$ cat config.mk
export PLATFORM = ihp-sg13g2
export DESIGN_NAME = seg7_capture_encoder
export DESIGN_NICKNAME = d
export VERILOG_FILES = /design/src/rtl/seg7_capture_encoder.sv
export SDC_FILE = /design/constraint.sdc
export NUM_CORES = 1
export LEC_CHECK = 0
export ABC_AREA = 1
export BUFFER_PORTS_ARGS = -buffer_cell sg13g2_buf_1
export CAP_MARGIN = 25
export CORE_UTILIZATION = 36
export CTS_CLUSTER_DIAMETER = 100
export DETAILED_ROUTE_END_ITERATION = 8
export PLACE_DENSITY = 0.6
export SLEW_MARGIN = 20
export SYNTH_ARGS = -nofsm -noshare
export SYNTH_HDL_FRONTEND = slang
export SYNTH_SLANG_ARGS = --single-unit
$ cat constraint.sdc
create_clock -name clk -period 2.07 [get_ports clk]
set_input_delay 0 -clock clk [delete_from_list [all_inputs] [get_ports clk]]
set_output_delay 0 -clock clk [all_outputs]
set_load 0.01 [all_outputs]
$ cat src/rtl/seg7_capture_encoder.sv
`default_nettype none
// +---------------------------------------------------------------------------+
// | seg7_capture_encoder: debounces active-low 7-segment lines and encodes    |
// | each settled digit to BCD over a one-entry valid/ready buffer.            |
// | Optional hex letters A..F via macro SEG7_HEX_EN.  Rev 1.0                 |
// +---------------------------------------------------------------------------+
module seg7_capture_encoder #(
  parameter int STABLE_CYCLES = 4,
  parameter int CNT_W         = 8
) (
  input  logic       clk,
  input  logic       rst,
  input  logic [6:0] seg_n,
  input  logic       out_ready,
  output logic       out_valid,
  output logic [3:0] bcd_out,
  output logic       err,
  output logic       ovf,
  output logic       busy
);

  typedef enum logic [1:0] {
    IDLE   = 2'd0,
    SETTLE = 2'd1,
    HOLD   = 2'd2
  } state_t;

  localparam logic [6:0]       C_BLANK  = 7'h7F;
  localparam logic [CNT_W-1:0] C_STABLE = CNT_W'(STABLE_CYCLES);
  localparam logic [CNT_W-1:0] C_ONE    = CNT_W'(1);

  state_t           state_q, state_d;
  logic [CNT_W-1:0] cnt_q, cnt_d;
  logic [6:0]       s_q;
  logic [6:0]       pat_q, pat_d;
  logic             out_valid_q, out_valid_d;
  logic [3:0]       bcd_q, bcd_d;
  logic             err_q, err_d;
  logic             ovf_q, ovf_d;
  logic             cap;
  logic [4:0]       dec;

  // Returns {err, bcd}; anything not recognised maps to {1, 4'hF}.
  function automatic logic [4:0] decode(input logic [6:0] p);
    case (p)
      7'h40:   decode = 5'h00;
      7'h79:   decode = 5'h01;
      7'h24:   decode = 5'h02;
      7'h30:   decode = 5'h03;
      7'h19:   decode = 5'h04;
      7'h12:   decode = 5'h05;
      7'h02:   decode = 5'h06;
      7'h78:   decode = 5'h07;
      7'h00:   decode = 5'h08;
      7'h10:   decode = 5'h09;
`ifdef SEG7_HEX_EN
      7'h08:   decode = 5'h0A;
      7'h03:   decode = 5'h0B;
      7'h46:   decode = 5'h0C;
      7'h21:   decode = 5'h0D;
      7'h06:   decode = 5'h0E;
      7'h0E:   decode = 5'h0F;
`endif
      default: decode = 5'h1F;
    endcase
  endfunction

  assign dec = decode(s_q);

  always_comb begin
    state_d = state_q;
    cnt_d   = cnt_q;
    pat_d   = pat_q;
    cap     = 1'b0;
    if (s_q == C_BLANK) begin
      state_d = IDLE;
      cnt_d   = '0;
    end else if (state_q == IDLE || s_q != pat_q) begin
      // A fresh pattern has already been seen for one cycle.
      pat_d = s_q;
      cnt_d = C_ONE;
      if (C_ONE == C_STABLE) begin
        cap     = 1'b1;
        state_d = HOLD;
      end else begin
        state_d = SETTLE;
      end
    end else if (state_q == SETTLE) begin
      cnt_d = cnt_q + C_ONE;
      if (cnt_d == C_STABLE) begin
        cap     = 1'b1;
        state_d = HOLD;
      end
    end
  end

  always_comb begin
    out_valid_d = out_valid_q;
    bcd_d       = bcd_q;
    err_d       = err_q;
    ovf_d       = ovf_q;
    if (cap) begin
      // A transfer on the same edge frees the buffer for the new capture.
      if (!out_valid_q || out_ready) begin
        out_valid_d = 1'b1;
        bcd_d       = dec[3:0];
        err_d       = dec[4];
      end else begin
        ovf_d = 1'b1;
      end
    end else if (out_valid_q && out_ready) begin
      out_valid_d = 1'b0;
    end
  end

  always_ff @(posedge clk or posedge rst) begin
    if (rst) begin
      state_q     <= IDLE;
      cnt_q       <= '0;
      s_q         <= C_BLANK;
      pat_q       <= C_BLANK;
      out_valid_q <= 1'b0;
      bcd_q       <= 4'h0;
      err_q       <= 1'b0;
      ovf_q       <= 1'b0;
    end else begin
      state_q     <= state_d;
      cnt_q       <= cnt_d;
      s_q         <= seg_n;
      pat_q       <= pat_d;
      out_valid_q <= out_valid_d;
      bcd_q       <= bcd_d;
      err_q       <= err_d;
      ovf_q       <= ovf_d;
    end
  end

  assign out_valid = out_valid_q;
  assign bcd_out   = bcd_q;
  assign err       = err_q;
  assign ovf       = ovf_q;
  assign busy      = (state_q != IDLE);

endmodule
`default_nettype wire

Word-level counts from Yosys, hierarchy flattened
Index checks and enable logic that the tools add are counted.
{ "word_totals": {"wordCells": 55, "reg_bits": 31} }
{ "classes": {"n_mux": 15, "n_eq_ne": 14, "n_bitwise": 2, "n_addsub": 1, "reduce_logical": 15} }
{ "op_table": {"columns": ["cell", "count"], "rows": [
  ["$pmux W5 S10", 1],
  ["$eq A7 B7 Y1 const B", 4],
  ["$mux W8", 3],
  ["$eq A7 B5 Y1 const B", 3],
  ["$eq A7 B6 Y1 const B", 2],
  ["$reduce_and A2 Y1", 5],
  ["$add A8 B1 Y8 const B", 1],
  ["$eq A8 B3 Y1 const B", 1],
  ["$mux W2", 4],
  ["$eq A7 B2 Y1 const B", 1],
  ["$logic_not A7 Y1", 1],
  ["$mux W1", 7],
  ["$ne A7 B7 Y1", 1],
  ["$reduce_bool A3 Y1", 2],
  ["$reduce_bool A2 Y1", 2],
  ["$eq A2 B1 Y1 const B", 1],
  ["$logic_not A2 Y1", 1],
  ["$logic_or A1 B1 Y1", 2],
  ["$ne A2 B1 Y1 const B", 1],
  ["$not A1 Y1", 2],
  ["$logic_and A1 B1 Y1", 1],
  ["$logic_not A1 Y1", 1]
]} }

Longest topological paths before layout
{ "logic_depth": {"depth_word": 8, "ltp_mapped": 10} }

Least setup slack after synthesis
OpenSTA, ideal clock, no wires.
{ "synth_path": {"kind": "reg-to-reg", "startpoint": "reg cnt_q[0]", "endpoint": "reg bcd_q[0] (netlist: bcd_out[0])", "t_arrival_ns": 1.056, "stages_incl_launch_ff": 9, "n_path_buf": 0, "setup_ns": 0.120, "setup_slack_ns": 0.894, "t_required_ns": 1.950, "cell_sequence": "dfrbpq_1 -> nand2_2 -> nor2_2 -> nand3_1 -> xnor2_1 -> nor2_2 -> nand4_1 -> nand2_1 -> nand2_1"} }
{ "synth_via": {"elab_chain_len": 7} }
{ "synth_lines": {"columns": ["item", "line", "text"], "rows": [
  ["start: declaration", "33", "logic [CNT_W-1:0] cnt_q, cnt_d;"],
  ["start signal: assignment", "128", "cnt_q <= cnt_d;"],
  ["$add A8 B1 Y8", "89", "cnt_d = cnt_q + C_ONE;"],
  ["$eq A8 B3 Y1", "90", "if (cnt_d == C_STABLE) begin"],
  ["$mux W1", "90", null],
  ["$mux W1", "88", "end else if (state_q == SETTLE) begin"],
  ["$mux W1", "78", "end else if (state_q == IDLE || s_q != pat_q) begin"],
  ["$mux W1", "75", "if (s_q == C_BLANK) begin"],
  ["$reduce_and A2 Y1 (no source line)", null, null],
  ["end signal: assignment", "123", "bcd_q <= 4'h0;"],
  ["end signal: assignment", "132", "bcd_q <= bcd_d;"],
  ["end: declaration", "37", "logic [3:0] bcd_q, bcd_d;"]
]} }
Every way passes these cells.
A chain may end at the register's enable or synchronous reset.

Worst setup path after layout
{ "layout_path": {"startpoint": "reg cnt_q[0]", "endpoint": "reg bcd_q[3] (netlist: bcd_out[3])"} }
Same word-level chain as after synthesis.

==> report_table.html <==
<table>
<tr><th>Metric</th><th>Value</th></tr>
<tr><th colspan="2">Run status</th></tr>
<tr><td>Result of the run</td><td>completed</td></tr>
<tr><th colspan="2">Drt</th></tr>
<tr><td>Total wire length after detailed routing</td><td>4.86 mm</td></tr>
<tr><td>Total via count after detailed routing</td><td>about 1400</td></tr>
<tr><td>DRT antenna net count</td><td>0</td></tr>
<tr><td>Vias per inst</td><td>5.40</td></tr>
<tr><td>DRC violations left</td><td>0</td></tr>
<tr><td>WL/cell</td><td>18.8 µm</td></tr>
<tr><td>Violation count after the first detailed-routing iteration</td><td>60</td></tr>
<tr><td>Length of the first detailed-routing pass in iterations</td><td>4</td></tr>
<tr><th colspan="2">Cells and area</th></tr>
<tr><td>Total area of multi-input combinational cells</td><td>0.00130 mm²</td></tr>
<tr><td>Final-layout fill cell count</td><td>502</td></tr>
<tr><td>N_diodes</td><td>0</td></tr>
<tr><td>Synth-to-Final Area Change</td><td>14.1%</td></tr>
<tr><td>Ratio of cells with drive above 1 in the final layout</td><td>0.0620</td></tr>
<tr><td>Reg area</td><td>0.00152 mm²</td></tr>
<tr><td>Final instance area</td><td>roughly 0.0034 mm²</td></tr>
<tr><td>Net count, final</td><td>269</td></tr>
<tr><th colspan="2">Timing</th></tr>
<tr><td>Max-Slew Margin vs Limit</td><td>0.878</td></tr>
<tr><td>Measured slew at the worst slew-check pin</td><td>around 0.30 ns</td></tr>
<tr><td>Max-slew violation total from the final report</td><td>0</td></tr>
<tr><td>Final setup TNS</td><td>0 ns</td></tr>
<tr><td>Worst clock skew</td><td>0.00405 ns</td></tr>
<tr><td>Max-fanout violation count</td><td>0</td></tr>
<tr><td>Setup repair after global routing missed its margin</td><td>no</td></tr>
<tr><td>Peak clock frequency supported by timing</td><td>0.714 GHz</td></tr>
<tr><td>Final setup fails</td><td>0</td></tr>
<tr><td>Shortest period the worst path allows</td><td>1.40 ns</td></tr>
<tr><td>Tcrit/Tclk final</td><td>0.676</td></tr>
<tr><td>Endpoints failing hold</td><td>0</td></tr>
<tr><th colspan="2">Floorplan</th></tr>
<tr><td>Core region area</td><td>0.00793 mm²</td></tr>
<tr><td>Die area</td><td>0.0160 mm²</td></tr>
<tr><td>Num tapcells</td><td>0</td></tr>
<tr><td>Die Y</td><td>126 µm</td></tr>
<tr><td>Rows</td><td>23</td></tr>
<tr><td>Width of the die</td><td>126 µm</td></tr>
<tr><td>Number of top-level pins</td><td>18</td></tr>
<tr><td>Initial core utilization</td><td>0.380</td></tr>
<tr><th colspan="2">GRT</th></tr>
<tr><td>Vias in the first global route</td><td>1417</td></tr>
<tr><td>GRT Residual Overflow</td><td>0</td></tr>
<tr><td>Number of antenna violations at the first check in global routing</td><td>0</td></tr>
<tr><td>All-Layer GR Usage</td><td>0.0471</td></tr>
<tr><td>First-pass GRT wire length</td><td>8.25 mm</td></tr>
<tr><td>Pin count of the biggest net entering global routing</td><td>9</td></tr>
<tr><th colspan="2">Worst setup path</th></tr>
<tr><td>Data arrival time of the worst path</td><td>between 1.5 and 2 ns</td></tr>
<tr><td>Worst EP required</td><td>2.18 ns</td></tr>
<tr><td>Setup crit end kind</td><td>flip-flop</td></tr>
<tr><td>Startpoint types</td><td>flip-flop</td></tr>
<tr><td>Max Fanout on Critical Path</td><td>6</td></tr>
<tr><td>Startpoint-to-endpoint class of the critical path</td><td>flip-flop to flip-flop</td></tr>
<tr><th colspan="2">CTS</th></tr>
<tr><td>Number of instances resized during post-cts repair</td><td>0</td></tr>
<tr><td>Maximum clock insertion buffer count</td><td>2</td></tr>
<tr><td>Latest clock arrival within the worst-skew pair</td><td>0.22 ns</td></tr>
<tr><td>Buffer type at the clock tree root</td><td>sg13g2_buf_4</td></tr>
<tr><td>Count of hold-fix buffers inserted at cts</td><td>8</td></tr>
<tr><td>Num Clock Sinks</td><td>31</td></tr>
<tr><td>Maximum level of the CTS H-tree</td><td>3</td></tr>
<tr><td>Number of clock buffers inserted by TritonCTS</td><td>9</td></tr>
<tr><td>Clock transition at path regs</td><td>0.04 ns</td></tr>
<tr><td>Post-CTS setup buffer count</td><td>0</td></tr>
<tr><td>CTS tree</td><td>built</td></tr>
<tr><th colspan="2">Job</th></tr>
<tr><td>Count of maximum capacitance violations</td><td>0</td></tr>
<tr><th colspan="2">Logic synthesis</th></tr>
<tr><td>Synthesized net count</td><td>228</td></tr>
<tr><td>Sequential-to-total area share from yosys stat</td><td>0.504</td></tr>
<tr><td>Per-instance average area after synthesis</td><td>13.8 µm²</td></tr>
<tr><td>Post-synthesis instance area</td><td>0.00301 mm²</td></tr>
<tr><td>Count of synthesis-stage warnings from yosys</td><td>1</td></tr>
<tr><td>Count of unique library cells instantiated by Yosys</td><td>22</td></tr>
<tr><td>Mapped Cells</td><td>218</td></tr>
<tr><td>Register bit count reported by yosys</td><td>31</td></tr>
<tr><th colspan="2">Pwr</th></tr>
<tr><td>Leak Pwr</td><td>about 300 nW</td></tr>
<tr><td>Pwr dens</td><td>344 mW/mm²</td></tr>
<tr><td>Max rail drop VDD</td><td>0.00384 V</td></tr>
<tr><th colspan="2">Place</th></tr>
<tr><td>Dpl hpwl</td><td>3.62 mm</td></tr>
<tr><td>Post-place instance area</td><td>between 0.003 and 0.004 mm²</td></tr>
<tr><td>Weighted congestion at the end of routability-driven global placement</td><td>0.471</td></tr>
<tr><td>Count of input and output buffers</td><td>17</td></tr>
<tr><th colspan="2">Min path</th></tr>
<tr><td>Worst hold path type</td><td>input port to asynchronous set/reset pin</td></tr>
</table>
==> cell usage after synthesis, drive strengths merged <==
cell / number / area (µm²)
nand2: 70 / 515
inv: 35 / 192
dfrbpq: 31 / 1520
nand3: 11 / 99.8
xnor2: 7 / 102
a221oi: 1 / 14.5
xor2: 1 / 14.5
nor3: 8 / 79.8
nor2: 23 / 178
nor2b: 2 / 18.1
buf: 1 / 7.26
nand2b: 5 / 45.4
o21ai: 11 / 99.8
nand4: 3 / 32.7
nor4: 1 / 10.9
a21oi: 6 / 54.4
nand3b: 1 / 12.7
mux2: 1 / 18.1
==> cell type report <==
| cell class | count | area share |
|---|---|---|
| clock buffers | 9 | 0.0380 |
| clock inverters | 1 | 0.00158 |
| flip-flops and latches | 31 | 0.441 |
| repair buffers | 31 | 0.0865 |
| multi-input cells | 151 | 0.377 |
| inverters | 35 | 0.0559 |
==> critical path: stages (launching register included) <==
cell             delay [ns]
sg13g2_dfrbpq_1        0.23
sg13g2_nand2_2         0.07
sg13g2_nor2_2          0.12
sg13g2_nand3_1         0.20
sg13g2_xnor2_1         0.17
sg13g2_nor2_2          0.08
sg13g2_nand4_1         0.27
sg13g2_nand2_1         0.09
sg13g2_nand2_1         0.06
==> through the flow <==
stage / instances / util / worst slack, ns / hold WS [ns] / power, mW
floorplan: 218 / - / 0.894 / 0.0508 / 0.865
global placement: 240 / 0.400 / 0.722 / 0.107 / 0.882
detailed placement: 240 / 0.400 / 0.657 / 0.108 / 0.883
CTS: 258 / 0.434 / 0.646 / 0.106 / 1.20
global route: 258 / 0.434 / 0.474 / 0.111 / 1.23
finish: 258 / 0.434 / 0.670 / 0.100 / 1.18
==> registers in the layout, indices dropped and copies added (netlist names) <==
signal and cells:
state_q 2, ovf 1, bcd_out 4, cnt_q 8
out_valid 1, err 1, pat_q 7, s_q 7
==> cell usage in the layout (no fill, tap or decap), drive strengths merged <==
cell,n
nand3b,1
buf,32
mux2,1
nand2b,5
dlygate4sd3,8
nor4,1
nand3,11
o21ai,11
a21oi,6
xor2,1
inv,36
dfrbpq,31
nand2,70
nor2,23
nand4,3
nor2b,2
nor3,8
a221oi,1
xnor2,7
==> logic make-up (layout without fill, tap and decap cells) <==
family,Yosys count,in the layout,share of synthesized area
AOI/OAI and AO/OA,18,18,0.0560
xor gates and xnor gates,8,8,0.0385
buffers and inverters,36,76,0.0662
DFF,31,31,0.504
muxes,1,1,0.00602
and+or+nand+nor,124,124,0.329
==> report_power, final <==
part	switching, mW	total [mW]	internal [mW]
logic	0.0325	0.0592	0.0266
clock network	0.140	0.300	0.160
registers	0.00966	0.824	0.815
==> per-layer routing <==
layer,GRT usage,wire length (µm),up-vias,share of wire
Metal3,0.0768,2120,15,0.44
Metal5,0,0,-,0
Metal2,0.113,2630,591,0.54
Metal4,0.00297,109,0,0.022
Metal1,-,-,787,-
==> path summary, 6_finish.rpt <==
kind	startpoint	endpoint	slack (ns)	cells after the start
min reg2reg	ovf	ovf	0.28	1
max in group asynchronous	rst	s_q[4]	1.43	4
max	cnt_q[0]	bcd_out[3]	0.67	8
min in group clk	seg_n[0]	s_q[0]	0.24	3
min	rst	cnt_q[2]	0.10	2
max reg2reg	cnt_q[0]	bcd_out[3]	0.67	8
Power figures use the tool's default switching activity.
